File: config.mk
export PLATFORM = asap7
export DESIGN_NAME = enemy_spawn_scheduler
export DESIGN_NICKNAME = d
export VERILOG_FILES = /design/src/rtl/enemy_spawn_scheduler.sv
export SDC_FILE = /design/constraint.sdc
export NUM_CORES = 1
export LEC_CHECK = 0
export BUFFER_PORTS_ARGS = -buffer_cell BUFx2_ASAP7_75t_R
export CORE_AREA = 1 1 15 13.8
export CORNER = BC
export DETAILED_ROUTE_END_ITERATION = 8
export DIE_AREA = 0 0 16 14.8
export PLACE_DENSITY = 0.72
export SLEW_MARGIN = 20
export SYNTH_ARGS = -nofsm -noshare
export SYNTH_HDL_FRONTEND = slang
export SYNTH_SLANG_ARGS = --single-unit
File: constraint.sdc
# times in ps, capacitances in fF
create_clock -name clk -period 405 [get_ports clk]
set_clock_uncertainty 10 [all_clocks]
set_input_delay 81 -clock clk [delete_from_list [all_inputs] [get_ports clk]]
set_output_delay 81 -clock clk [all_outputs]
set_load 3 [all_outputs]
File: src/rtl/enemy_spawn_scheduler.sv
// enemy_spawn_scheduler: times enemy spawns, picks a free slot round-robin, counts kills/waves, latches game over.
// Latency: spawn_req rises interval+1 cycles after WAIT entry; kill/wave counters update the cycle after kill_pulse.
// Backpressure: spawn_req and its fields hold until spawn_ack; slot_over drops spawn_req combinationally.
// Optional feature: define ANGLE_DEDUP_EN to resample angles that collide with a live enemy's angle.
module enemy_spawn_scheduler #(
  parameter int          NUM_SLOTS      = 4,
  parameter int unsigned BASE_INTERVAL  = 50000000,
  parameter int unsigned INTERVAL_STEP  = 5000000,
  parameter int unsigned MIN_INTERVAL   = 10000000,
  parameter int unsigned KILLS_PER_WAVE = 8,
  parameter int unsigned WAVE_T2        = 2,
  localparam int         SW             = $clog2(NUM_SLOTS)
) (
  input  logic                 clk,
  input  logic                 reset,
  input  logic                 start,
  input  logic [NUM_SLOTS-1:0] slot_busy,
  input  logic [NUM_SLOTS-1:0] slot_over,
  input  logic [NUM_SLOTS-1:0] kill_pulse,
  input  logic [3:0]           rng_angle,
  input  logic [1:0]           rng_type,
  input  logic                 spawn_ack,
  output logic                 spawn_req,
  output logic [SW-1:0]        spawn_slot,
  output logic [3:0]           spawn_angle,
  output logic [1:0]           spawn_type,
  output logic [15:0]          kill_count,
  output logic [3:0]           wave,
  output logic                 game_over,
  output logic [2:0]           state_dbg
);

  localparam logic [2:0] ST_IDLE  = 3'd0;
  localparam logic [2:0] ST_WAIT  = 3'd1;
  localparam logic [2:0] ST_PICK  = 3'd2;
  localparam logic [2:0] ST_ISSUE = 3'd3;
  localparam logic [2:0] ST_OVER  = 3'd4;

  logic [2:0]    state;
  logic [31:0]   wait_cnt;
  logic [31:0]   cur_interval;
  logic [SW-1:0] rr_ptr;
  logic [SW-1:0] pick_slot;
  logic [SW-1:0] rr_next;
  logic [SW:0]   scan_idx;
  logic          pick_found;
  logic          accept_pick;
  logic          any_over;
  logic          counting;
  logic [3:0]    kill_pop;
  logic [16:0]   kill_sum;
  logic [7:0]    kill_since;
  logic [7:0]    since_sum;
  logic [1:0]    mapped_type;

  // Spawn interval for a wave level; the subtraction is guarded so it never wraps.
  function automatic logic [31:0] interval_for(input logic [3:0] w);
    logic [31:0] step_total;
    logic [31:0] diff;
    step_total = 32'(w) * INTERVAL_STEP;
    if (step_total >= BASE_INTERVAL) begin
      return MIN_INTERVAL;
    end
    diff = BASE_INTERVAL - step_total;
    return (diff < MIN_INTERVAL) ? MIN_INTERVAL : diff;
  endfunction

  assign any_over  = |slot_over;
  assign counting  = (state == ST_WAIT) || (state == ST_PICK) || (state == ST_ISSUE);
  assign state_dbg = state;
  // Request drops in the very cycle an enemy reaches the centre.
  assign spawn_req = (state == ST_ISSUE) && !any_over;

  assign kill_pop  = 4'($countones(kill_pulse));
  assign kill_sum  = {1'b0, kill_count} + 17'(kill_pop);
  assign since_sum = kill_since + 8'(kill_pop);
  assign rr_next   = (pick_slot == SW'(NUM_SLOTS - 1)) ? '0 : pick_slot + SW'(1);

  // Round-robin scan: first free slot at or after rr_ptr, wrapping.
  always_comb begin
    pick_found = 1'b0;
    pick_slot  = '0;
    scan_idx   = '0;
    for (int i = 0; i < NUM_SLOTS; i++) begin
      scan_idx = {1'b0, rr_ptr} + (SW+1)'(i);
      if (scan_idx >= (SW+1)'(NUM_SLOTS)) begin
        scan_idx = scan_idx - (SW+1)'(NUM_SLOTS);
      end
      if (!pick_found && !slot_busy[scan_idx[SW-1:0]]) begin
        pick_found = 1'b1;
        pick_slot  = scan_idx[SW-1:0];
      end
    end
  end

  // Type 3 is unused; type 2 is held back to type 1 on early waves.
  always_comb begin
    mapped_type = rng_type;
    if (rng_type == 2'd3) begin
      mapped_type = 2'd0;
    end else if ((rng_type == 2'd2) && (wave < 4'(WAVE_T2))) begin
      mapped_type = 2'd1;
    end
  end

`ifdef ANGLE_DEDUP_EN
  logic [3:0] slot_angle [NUM_SLOTS];
  logic [3:0] dedup_tries;
  logic       angle_clash;

  // Does the offered angle match any live enemy we spawned earlier?
  always_comb begin
    angle_clash = 1'b0;
    for (int j = 0; j < NUM_SLOTS; j++) begin
      if (slot_busy[SW'(j)] && (slot_angle[SW'(j)] == rng_angle)) begin
        angle_clash = 1'b1;
      end
    end
  end

  // After 15 rejected samples the 16th is taken regardless.
  assign accept_pick = pick_found && (!angle_clash || (dedup_tries == 4'd15));

  // Remember each slot's spawn angle and count resample attempts in PICK.
  always_ff @(posedge clk or negedge reset) begin
    if (!reset) begin
      for (int j = 0; j < NUM_SLOTS; j++) begin
        slot_angle[SW'(j)] <= '0;
      end
      dedup_tries <= '0;
    end else if ((state == ST_PICK) && !any_over) begin
      if (accept_pick) begin
        slot_angle[pick_slot] <= rng_angle;
        dedup_tries           <= '0;
      end else if (pick_found) begin
        dedup_tries <= dedup_tries + 4'd1;
      end
    end
  end
`else
  assign accept_pick = pick_found;
`endif

  // Main sequencer: interval timer, slot pick, request handshake, game-over latch.
  always_ff @(posedge clk or negedge reset) begin
    if (!reset) begin
      state        <= ST_IDLE;
      wait_cnt     <= '0;
      cur_interval <= '0;
      rr_ptr       <= '0;
      spawn_slot   <= '0;
      spawn_angle  <= '0;
      spawn_type   <= '0;
      game_over    <= 1'b0;
    end else if ((state != ST_IDLE) && any_over) begin
      state     <= ST_OVER;
      game_over <= 1'b1;
    end else begin
      case (state)
        ST_IDLE: begin
          if (start) begin
            state        <= ST_WAIT;
            wait_cnt     <= '0;
            cur_interval <= interval_for(wave);
          end
        end
        ST_WAIT: begin
          if (wait_cnt + 32'd1 >= cur_interval) begin
            state    <= ST_PICK;
            wait_cnt <= '0;
          end else begin
            wait_cnt <= wait_cnt + 32'd1;
          end
        end
        ST_PICK: begin
          if (accept_pick) begin
            state       <= ST_ISSUE;
            spawn_slot  <= pick_slot;
            spawn_angle <= rng_angle;
            spawn_type  <= mapped_type;
            rr_ptr      <= rr_next;
          end
        end
        ST_ISSUE: begin
          if (spawn_ack) begin
            state        <= ST_WAIT;
            wait_cnt     <= '0;
            cur_interval <= interval_for(wave);
          end
        end
        default: state <= ST_OVER;
      endcase
    end
  end

  // Kill tally and wave advance; frozen outside the active states.
  always_ff @(posedge clk or negedge reset) begin
    if (!reset) begin
      kill_count <= '0;
      wave       <= '0;
      kill_since <= '0;
    end else if (counting) begin
      kill_count <= kill_sum[16] ? 16'hFFFF : kill_sum[15:0];
      if (since_sum >= 8'(KILLS_PER_WAVE)) begin
        kill_since <= since_sum - 8'(KILLS_PER_WAVE);
        if (wave != 4'd15) begin
          wave <= wave + 4'd1;
        end
      end else begin
        kill_since <= since_sum;
      end
    end
  end

endmodule

==> results of run 1 <==
## layout make-up
type                    instances  area [sq um]
fillers                       890          78.0
multi-input cells             430          45.9
clock inverters                 4         0.379
clock buffers                  12          1.50
inverters                      87          3.81
well taps                      94          2.74
tie cells                      89          3.89
repair buffers                 86          6.85
flip-flops and latches         89          33.7
## per-stage QoR
stage	hold WS, ps	setup TNS, ps	util (%)
final	28.6	0	55.9
after floorplan	26.9	-63.6	-
after global placement	27.6	-189	54.8
after detailed placement	28.4	-272	54.8
after global routing	28.5	0	55.9
after CTS	28.6	0	55.9
## power by group
part / switching [W] / total, W / internal [W] / leakage [nW]
registers: 0.000100 / 0.000451 / 0.000351 / 9.90
clock network: 0.000120 / 0.000219 / 0.0000990 / 1.51
logic: 0.000210 / 0.000451 / 0.000241 / 43.3
total: 0.000430 / 0.00112 / 0.000691 / 54.7
## registers in the layout, indices dropped and copies added (netlist names)
register      flops
cur_interval     15
spawn_angle       4
kill_since        8
rr_ptr            2
wave              4
kill_count       16
spawn_slot        2
game_over         1
spawn_type        2
wait_cnt         32
state_dbg         3
## kinds of logic (layout without fill, tap and decap cells)
kind of cell	after synthesis	in the layout	share of synthesized area, %
AO/OA/AOI/OAI	169	169	21.8
XOR/XNOR	33	33	6.14
adder cells (fa/ha/maj)	8	8	1.64
buffers and inverters	119	189	7.48
flip-flops	89	89	39.2
other	1	89	0.0508
AND/OR/NAND/NOR	220	220	23.7
## synth_stat cells (2+ instances only)
cell type / number
DFFASRHQNx1: 89
INVx1: 87
AO21x1: 59
OR3x1: 32
AND3x1: 31
NOR2x1: 31
OR2x2: 30
BUFx2: 27
NAND2x1: 26
XNOR2x2: 26
AND2x2: 22
OA21x2: 21
OR4x1: 21
AOI21x1: 19
OAI21x1: 18
AND4x1: 12
OA211x2: 12
AO32x1: 11
OR5x1: 7
XOR2x2: 7
AO221x1: 6
AO22x1: 5
FAx1: 5
NOR3x1: 5
OAI22x1: 5
BUFx6f: 4
AO211x2: 3
MAJx2: 3
AO21x2: 2
AO33x2: 2
AOI211x1: 2
NAND3x1: 2
OA22x2: 2
## metal layers
| layer | routed length, microns | vias to the layer above |
|---|---|---|
| M3 | 884 | 323 |
| M1 | - | 2409 |
| M6 | 0 | 0 |
| M2 | 655 | 3610 |
| M5 | 55 | 0 |
| M7 | 0 | - |
| M4 | 120 | 55 |
## worst min path at each step
stage / depth (start not counted) / endpoint / slack, ps
global route: 2 / spawn_angle[3]$_DFFE_PN0P_ / 29
detailed placement: 1 / spawn_type[1]$_DFFE_PN0P_ / 28
CTS: 1 / spawn_type[1]$_DFFE_PN0P_ / 29
global placement: 1 / spawn_type[1]$_DFFE_PN0P_ / 28
floorplan: 1 / spawn_type[1]$_DFFE_PN0P_ / 27
finish: 1 / spawn_type[1]$_DFFE_PN0P_ / 29
## placed cells by master, fill, tap and decap left out, types with 3 or more instances in the layout
cell	synthesis	final
AND4x1	12	12
OA21x2	21	21
AO22x1	5	5
AOI21x1	19	19
NAND2x1	26	26
INVx1	87	87
OR3x1	32	31
AO32x1	11	11
XNOR2x2	26	26
DFFASRHQNx1	89	89
BUFx2	27	54
BUFx3	1	30
AO211x2	3	3
FAx1	5	5
BUFx4	0	9
OR2x2	30	30
OAI21x1	18	18
XOR2x2	7	7
TIEHIx1	1	89
OR4x1	21	21
OR5x1	7	7
AO21x1	59	59
AND2x2	22	22
AND3x1	31	31
NOR3x1	5	5
OA211x2	12	12
MAJx2	3	3
OAI22x1	5	5
NOR2x1	31	31
AO221x1	6	6
==> out/metrics.cfg, run 1 <==
[timing]
postLayoutSetupSlackWorst_ps = 15.7
timing.fmax_mhz = 2570
finalSetupViolCount = 0
final_period_minus_worst_setup_slack_ps = 389
rsz0062_at_grt = false
worst_pin_slew_ps = 125
slew_headroom_pct = 60.8
hold_viol = 0
slew_violations = 0
fin_crit_sh_pct = 96.1

[routing]
ant_nets = 0
drt-pass1-iter-count = 4
route.detailed.drc = 0
routed_wl_microns = 1720
viasPerCell = 7.18
wl_per_cell_microns = 1.93
drt_iter0_markers = 204
route.vias.total = 6397

[layout]
insertedDiodeCount = 0
layout-drive-gt1-share_pct = 29.4
finalNetCount = 819
syn_to_final_growth_pct = 14.7
layoutNonFillerInstCount = 891
final_area_sq_um = 98.8

[placement]
port_buffers = 54
gpl.final_weighted_congestion = 0.567
dp_slack_ps = -26.7
dpl.cell_count = 875
placed_area_sq_um = 97.0
hpwlAfterDp_microns = 1310

[yosys]
netlist_area_sq_um = 86.1
synth_ff_type = DFFASRHQNx1
synth_seq_cells = 89
synth_top_area_share_pct = 39.2
yosysTopAreaCell = DFFASRHQNx1
avgSynthCellArea_sq_um = 0.135
netlist_instances = 639
synth.area.top_cells = DFFASRHQNx1 39%, AO21x1 6.0%, XNOR2x2 4.8%, INVx1 4.4%, OR3x1 3.2%
synth.distinct_cells = 38
async_flop_share_pct = 100
ys_seq_area_share_pct = 39.2
ys_warn_count = 1

[critical_path]
cp.arrival_ps = 415
reg2reg_to = wait_cnt[2]$_DFFE_PN0P_
crit_chain = OR4x1 > OR5x1 > OR3x2 > OA211x2 > OA211x2 > AOI221x1 > OA21x2 > OA21x2 > BUFx6f > OR2x2 > AND3x1
critPathBufInv = 1
critPathRequiredTime_ps = 431
critPathKind = flip-flop to flip-flop
crit_path_max_fanout = 16
r2r_setup_slack_ps = 16
cpPeakStageDelay_ps = 56
startpoint = wait_cnt[16]$_DFFE_PN0P_
r2r_cells = 11
path_depth = 11
r2r_start = wait_cnt[16]$_DFFE_PN0P_
crit_slowest_cell = DFFASRHQNx1
worstSetupEndpoint = wait_cnt[2]$_DFFE_PN0P_
start_kind = flip-flop
end_kind = flip-flop
path_delay_family = simple AND/OR/NAND/NOR gates

[cts]
tritoncts = done
cts_buffer_depth = 2
clock_sinks = 89
cts_max_level = 3
cts_setup_buffers = 0
cts_resized = 0
clk_latency_ps = 50
clkTransAtPathRegs_ps = 21
cts_root_buffer = BUFx4
hold_buffers = 0
cts_made_buffers = 9

[die]
io_pins = 55
die_x_microns = 16
die-area_sq_um = 237
dieHeight_microns = 14.8
core_sq_um = 177
start_util_pct = 48.7
rows = 47

[global_route]
grt_pass1_vias = 6006
grt_max_degree = 57
m4_usage_pct = 2.10
grt_most_used_layer = M2
grt_use_total_pct = 9.01
grt_pass1_wl_microns = 2790
grt_overflow = 0
use_m3_pct = 19.1
m2_usage_pct = 19.6

[power]
power_density_mw_per_mm2 = 11300
peakVddDrop_mv = 2.72
p_total_w = 0.00112
p_leak_nw = 54.7

[status]
status = complete, no violations

[min_path]
worstHoldStart = spawn_type[1]$_DFFE_PN0P_
hp-class = flip-flop to flip-flop

[run]
drv_cap = 0

Note: power is estimated with default switching activity, not from simulation.
==> run 2, diff against run 1 <==
--- a/config.mk
+++ b/config.mk
@@ -10,6 +10,7 @@
 export CORNER = BC
 export DETAILED_ROUTE_END_ITERATION = 8
 export DIE_AREA = 0 0 16 14.8
+export GPL_TIMING_DRIVEN = 0
 export PLACE_DENSITY = 0.72
 export SLEW_MARGIN = 20
 export SYNTH_ARGS = -nofsm -noshare
==> run 2 against run 1 <==
Compared with the run above: non-clock buffer count rose by 5; routed wire length rose by 2.0%; critical path type is now primary input to flip-flop; first-iteration DRC count fell by 49%; worst hold slack got worse by 0.58 ps.
==> out/metrics.cfg, run 2 (synthesis results as in run 1) <==
[routing]
route.detailed.drc = 0  ; unchanged
viasPerCell = 7.15  ; was 7.18
routed_wl_microns = 1750  ; was 1720 microns
ant_nets = 0  ; unchanged
drt_iter0_markers = 104  ; was 204
drt-pass1-iter-count = 4  ; unchanged
route.vias.total = 6399  ; was 6397
wl_per_cell_microns = 1.96  ; was 1.93 microns

[cts]
cts_root_buffer = BUFx4  ; unchanged
clk_latency_ps = 50  ; about the same
clock_sinks = 89  ; unchanged
cts_buffer_depth = 2  ; unchanged
tritoncts = done  ; unchanged
cts_max_level = 3  ; unchanged
cts_made_buffers = 9  ; unchanged
cts_resized = 0  ; unchanged
clkTransAtPathRegs_ps = 19  ; was 21 ps

[layout]
multi_input_area_sq_um = 45.9  ; unchanged
finalNetCount = 824  ; was 819
largest_reg_flops = 32  ; unchanged
reg_top3 = wait_cnt x32, kill_count x16, cur_interval x15  ; unchanged
syn_to_final_growth_pct = 14.7  ; about the same
insertedDiodeCount = 0  ; unchanged
regArea_sq_um = 33.7  ; unchanged
final_cell_mix = 89 x DFFASRHQNx1, 89 x TIEHIx1, 87 x INVx1  ; unchanged
final_area_sq_um = 98.8  ; about the same
nFillCells = 936  ; was 890
top_register = wait_cnt  ; unchanged
layout-drive-gt1-share_pct = 29.7  ; was 29.4%

[power]
peakVddDrop_mv = 3.43  ; was 2.72 mV
comb_power_share_pct = 44.4  ; was 40.2%
p_leak_nw = 53.9  ; was 54.7 nW
p_switching_w = 0.000427  ; was 0.000430 W
switching_share_pct = 39.1  ; was 38.4%
clkPwrFrac_pct = 16.7  ; was 19.6%
power_density_mw_per_mm2 = 11100  ; was 11300 mW/mm^2
internal-power_w = 0.000665  ; was 0.000691 W
pwr-share-seq_pct = 38.9  ; was 40.2%

[critical_path]
crit_slowest_cell = FAx1  ; was DFFASRHQNx1
cpPeakStageDelay_ps = 41  ; was 56 ps
crit_chain = BUFx2 > FAx1 > INVx1 > NAND2x1 > XNOR2x2 > FAx1 > FAx1 > OR4x1 > OR3x2 > OR3x1 > OR2x2 > OR4x1 > INVx1 > AND3x1 > AOI21x1  ; was OR4x1 > OR5x1 > OR3x2 > OA211x2 > OA211x2 > AOI221x1 > OA21x2 > OA21x2 > BUFx6f > OR2x2 > AND3x1
critPathBufInv = 3  ; was 1
critPathRequiredTime_ps = 439  ; was 431 ps
end_kind = flip-flop  ; unchanged
critPathKind = primary input to flip-flop  ; was flip-flop to flip-flop
path_common_cell = FAx1
crit_path_max_fanout = 5  ; was 16
cp.arrival_ps = 430  ; was 415 ps
path_delay_family = simple AND/OR/NAND/NOR gates  ; unchanged
start_kind = primary input  ; was flip-flop

[timing]
worst_pin_slew_ps = 115  ; was 125 ps
fin_crit_sh_pct = 97.6  ; was 96.1%
whs_ps = 28.0  ; was 28.6 ps
rsz0062_at_grt = false  ; unchanged
fin_setup_tns_ps = 0  ; unchanged
final_period_minus_worst_setup_slack_ps = 395  ; was 389 ps
timing.fmax_mhz = 2530  ; was 2570 MHz
slew_headroom_pct = 64.0  ; was 60.8%
finalSetupViolCount = 0  ; unchanged
slew_violations = 0  ; unchanged
hold_viol = 0  ; unchanged

[placement]
hpwlAfterDp_microns = 1330  ; was 1310 microns
gpl.final_weighted_congestion = 0.591  ; was 0.567
placed_area_sq_um = 96.7  ; was 97.0 sq um
port_buffers = 54  ; unchanged

[die]
io_pins = 55  ; unchanged
die-area_sq_um = 237  ; unchanged
die_x_microns = 16  ; unchanged
core_sq_um = 177  ; unchanged
dieHeight_microns = 14.8  ; unchanged
start_util_pct = 48.7  ; unchanged
rows = 47  ; unchanged

[global_route]
grt_use_total_pct = 9.16  ; was 9.01%
grt_pass1_wl_microns = 2810  ; was 2790 microns
grt_pass1_vias = 5859  ; was 6006
grt_max_degree = 90  ; was 57
grt_overflow = 0  ; unchanged

[run]
drv_cap = 0  ; unchanged

[min_path]
hp-class = flip-flop to flip-flop  ; unchanged

[status]
status = complete, no violations  ; unchanged

-- run 2: cell types whose count changed in the layout (fill, tap and decap cells not counted) --
cell     delta
BUFx2      +28
BUFx3      -24
BUFx6f      +2
BUFx8       -2
INVx3       +2
INVx4       -2
BUFx12      -1
BUFx16f     +1
-- run 2: final timing paths --
| kind | startpoint | to | depth (start not counted) | slack (ps) |
|---|---|---|---|---|
| setup / recovery | kill_pulse[3] | kill_count[13]$_DFFE_PN0P_ | 15 | 10 |
| hold / removal | spawn_type[1]$_DFFE_PN0P_ | spawn_type[1]$_DFFE_PN0P_ | 1 | 28 |
| setup reg to reg | wait_cnt[11]$_DFFE_PN0P_ | state_dbg[1]$_DFFE_PN0P_ | 13 | 21 |
| hold reg to reg | spawn_type[1]$_DFFE_PN0P_ | spawn_type[1]$_DFFE_PN0P_ | 1 | 28 |
| max in group asynchronous | reset | kill_count[4]$_DFFE_PN0P_ | 2 | 277 |
| min in group asynchronous | reset | wait_cnt[22]$_DFFE_PN0P_ | 1 | 33 |
-- run 2: layout make-up --
class / instances / area share (%)
clock buffer: 11 / 1.08
tap: 94 / 2.77
buffer: 32 / 2.67
sequential: 89 / 34.2
tie: 89 / 3.94
clock inverter: 4 / 0.354
inverter: 87 / 3.85
multi-input combinational: 430 / 46.5
timing repair buffer: 59 / 4.68
-- run 2: per-stage QoR --
step	total power, W	util (%)	std cells	worst slack (ps)
2_1_floorplan	0.000831	-	727	-27.3
3_3_place_gp	0.000906	54.7	875	-53.4
3_5_place_dp	0.000914	54.7	875	-59.3
4_1_cts	0.00109	55.5	891	7.34
5_1_grt	0.00113	55.9	895	0.0982
6_report	0.00109	55.9	895	9.75
-- run 2: power by group through the flow --
| stage | sequential [W] | clock [W] | combinational, W |
|---|---|---|---|
| global placement | 0.000430 | 0 | 0.000476 |
| floorplan | 0.000420 | 0 | 0.000411 |
| detailed placement | 0.000433 | 0 | 0.000481 |
| global route | 0.000430 | 0.000194 | 0.000508 |
| finish | 0.000425 | 0.000182 | 0.000486 |
| CTS | 0.000425 | 0.000185 | 0.000485 |
-- run 2: routing by layer --
| layer | vias up | wire (microns) | global-route usage [%] |
|---|---|---|---|
| M4 | 61 | 157 | 2.60 |
| M3 | 391 | 917 | 19.5 |
| M7 | - | 0 | 0 |
| M5 | 0 | 55 | 2.69 |
| M2 | 3529 | 621 | 19.7 |
| M1 | 2418 | - | - |
| M6 | 0 | 0 | 0 |
-- run 2: what timing repair did --
item	4_1_cts	5_1_grt
setup buffers	1	3
endpoints found under the setup margin	2	2
endpoints found under the hold margin	0	0
pin swaps	2	5
hold buffers	0	0
==> run 3, diff against run 2 <==
--- a/config.mk
+++ b/config.mk
@@ -6,10 +6,10 @@
 export NUM_CORES = 1
 export LEC_CHECK = 0
 export BUFFER_PORTS_ARGS = -buffer_cell BUFx2_ASAP7_75t_R
-export CORE_AREA = 1 1 15 13.8
+export CORE_AREA = 0.5 0.5 14.5 13.3
 export CORNER = BC
 export DETAILED_ROUTE_END_ITERATION = 8
-export DIE_AREA = 0 0 16 14.8
+export DIE_AREA = 0 0 15 13.8
 export GPL_TIMING_DRIVEN = 0
 export PLACE_DENSITY = 0.72
 export SLEW_MARGIN = 20
==> run 3 against run 2 <==
Compared with the run above: combinational power is 0.8% higher; highest routed layer unchanged; largest cell class unchanged; routed wire length is essentially flat; maximum frequency down 0.53%; total power up 4.8%; critical path type unchanged; register-to-register slack barely moved; worst hold slack worse by 5.9 ps.
==> out/metrics.cfg, run 3 (synthesis results as in run 1) <==
[timing]
timing.fmax_mhz = 2520  ; was 2530 MHz
whs_ps = 22.1  ; was 28.0 ps
hold_viol = 0  ; unchanged
worst_pin_slew_ps = 64.4  ; was 115 ps
slew_violations = 0  ; unchanged
final_period_minus_worst_setup_slack_ps = 397  ; was 395 ps
slew_headroom_pct = 79.9  ; was 64.0%
finalSetupViolCount = 0  ; unchanged
fin_crit_sh_pct = 98.1  ; was 97.6%

[global_route]
grt_pass1_wl_microns = 2840  ; was 2810 microns
grt_pass1_vias = 6083  ; was 5859
grt_max_degree = 90  ; unchanged
grt_use_total_pct = 10.5  ; was 9.16%
grt_overflow = 0  ; unchanged

[critical_path]
crit_path_max_fanout = 5  ; unchanged
r2r_setup_slack_ps = 21  ; about the same
start_kind = primary input  ; unchanged
critPathRequiredTime_ps = 439  ; about the same
startpoint = kill_pulse[1]  ; was kill_pulse[3]
worstSetupEndpoint = kill_count[13]$_DFFE_PN0P_  ; unchanged
r2r_cells = 13  ; unchanged
critPathKind = primary input to flip-flop  ; unchanged
reg2reg_to = state_dbg[1]$_DFFE_PN0P_  ; unchanged
r2r_start = wait_cnt[11]$_DFFE_PN0P_  ; unchanged
cp.arrival_ps = 432  ; was 430 ps
end_kind = flip-flop  ; unchanged

[status]
status = complete, no violations  ; unchanged

[placement]
port_buffers = 54  ; unchanged
gpl.final_weighted_congestion = 0.600  ; was 0.591
dpl.cell_count = 875  ; unchanged
hpwlAfterDp_microns = 1300  ; was 1330 microns

[power]
p_total_w = 0.00115  ; was 0.00109 W
peakVddDrop_mv = 3.50  ; was 3.43 mV
p_leak_nw = 54.9  ; was 53.9 nW
power_density_mw_per_mm2 = 11500  ; was 11100 mW/mm^2

[routing]
routed_wl_microns = 1750  ; about the same
viasPerCell = 7.29  ; was 7.15
drt-pass1-iter-count = 4  ; unchanged
route.vias.total = 6544  ; was 6399
wl_m3_microns = 913  ; was 917 microns
ant_nets = 0  ; unchanged
wl_per_cell_microns = 1.95  ; was 1.96 microns
m4WireLength_microns = 154  ; was 157 microns
drt_iter0_markers = 195  ; was 104
wl_m2_microns = 638  ; was 621 microns
route.detailed.drc = 0  ; unchanged

[layout]
syn_to_final_growth_pct = 15.8  ; was 14.7%
top_register = wait_cnt  ; unchanged
layout-drive-gt1-share_pct = 30.0  ; was 29.7%
final_cell_mix = 89 x DFFASRHQNx1, 89 x TIEHIx1, 87 x INVx1  ; unchanged
largest_reg_flops = 32  ; unchanged
finalNetCount = 826  ; was 824
insertedDiodeCount = 0  ; unchanged
nFillCells = 914  ; was 936
layoutNonFillerInstCount = 898  ; was 895
reg_top3 = wait_cnt x32, kill_count x16, cur_interval x15  ; unchanged

[cts]
cts_resized = 0  ; unchanged
clk_latency_ps = 50  ; about the same
clkTransAtPathRegs_ps = 18  ; was 19 ps
cts_max_level = 3  ; unchanged
clock_sinks = 89  ; unchanged
cts_buffer_depth = 2  ; unchanged
hold_buffers = 0  ; unchanged
tritoncts = done  ; unchanged
cts_made_buffers = 9  ; unchanged
cts_root_buffer = BUFx4  ; unchanged

[die]
start_util_pct = 48.7  ; unchanged
dieHeight_microns = 13.8  ; was 14.8 microns
die_x_microns = 15  ; was 16 microns
io_pins = 55  ; unchanged
rows = 47  ; unchanged
core_sq_um = 177  ; unchanged
die-area_sq_um = 207  ; was 237 sq um

[run]
drv_cap = 0  ; unchanged

[min_path]
hp-class = primary input to asynchronous set/reset pin  ; was flip-flop to flip-flop

-- run 3: changes by cell type in the layout (fill, tap and decap cells not counted), sizes merged --
cell	previous run	this run
BUF	102	107
INV	91	89
-- run 3: repair_timing --
item,in CTS,in global routing
setup buffers,2,3
pin swaps,2,4
endpoints found under the setup margin,2,2
-- run 3: where the power goes --
| part | leakage, nW | internal (W) | switching, W |
|---|---|---|---|
| combinational | 43.3 | 0.000250 | 0.000240 |
| sequential | 9.90 | 0.000351 | 0.0000732 |
| clock | 1.65 | 0.000115 | 0.000115 |
| total | 54.9 | 0.000717 | 0.000428 |
-- run 3: how the worst min path moves through the flow --
stage / slack [ps] / end / depth (start not counted) / startpoint
finish: 22 / wait_cnt[31]$_DFFE_PN0P_ / 1 / reset
global route: 21 / wait_cnt[28]$_DFFE_PN0P_ / 1 / reset
global placement: 28 / spawn_type[1]$_DFFE_PN0P_ / 1 / spawn_type[1]$_DFFE_PN0P_
detailed placement: 28 / spawn_type[1]$_DFFE_PN0P_ / 1 / spawn_type[1]$_DFFE_PN0P_
CTS: 28 / spawn_type[1]$_DFFE_PN0P_ / 1 / spawn_type[1]$_DFFE_PN0P_
floorplan: 27 / spawn_type[1]$_DFFE_PN0P_ / 1 / spawn_type[1]$_DFFE_PN0P_
-- run 3: cell type report --
type	count	area [sq um]	share of cell area (%)
multi-input cells	430	45.9	46.0
flip-flops and latches	89	33.7	33.8
repair buffers	61	5.03	5.04
tie cells	89	3.89	3.90
inverters	87	3.81	3.81
well taps	94	2.74	2.75
plain buffers	32	2.64	2.64
clock buffers	14	1.81	1.81
clock inverters	2	0.204	0.205
-- run 3: worst max-delay path, cell delays in order --
cell and delay, ps:
BUFx2 13, FAx1 33, BUFx3 18, INVx1 7, NAND2x1 10, XNOR2x2 30
FAx1 25, FAx1 21, OR4x1 37, OR3x2 33, OR3x1 28, OR2x2 23
OR4x1 30, INVx1 13, AND3x1 21, AOI21x1 7
-- run 3: per-layer routing --
layer / share of wire [%] / up-vias / track usage [%]
M5: 2.5 / 0 / 2.30
M1: - / 2423 / -
M3: 52 / 389 / 21.9
M6: 0 / 0 / 0
M4: 8.8 / 66 / 2.77
M2: 36 / 3666 / 24.2
M7: 0 / - / 0
-- run 3: through the flow --
stage          util, %  setup TNS (ps)  area [sq um]  setup WS [ps]
6_report          56.4               0          99.8           7.65
4_1_cts           55.9               0          98.9           5.20
5_1_grt           56.4          -0.636          99.8         -0.636
2_1_floorplan        -           -63.6          90.0          -27.3
3_3_place_gp      54.7            -354          96.7          -53.6
3_5_place_dp      54.7            -512          96.7          -62.6
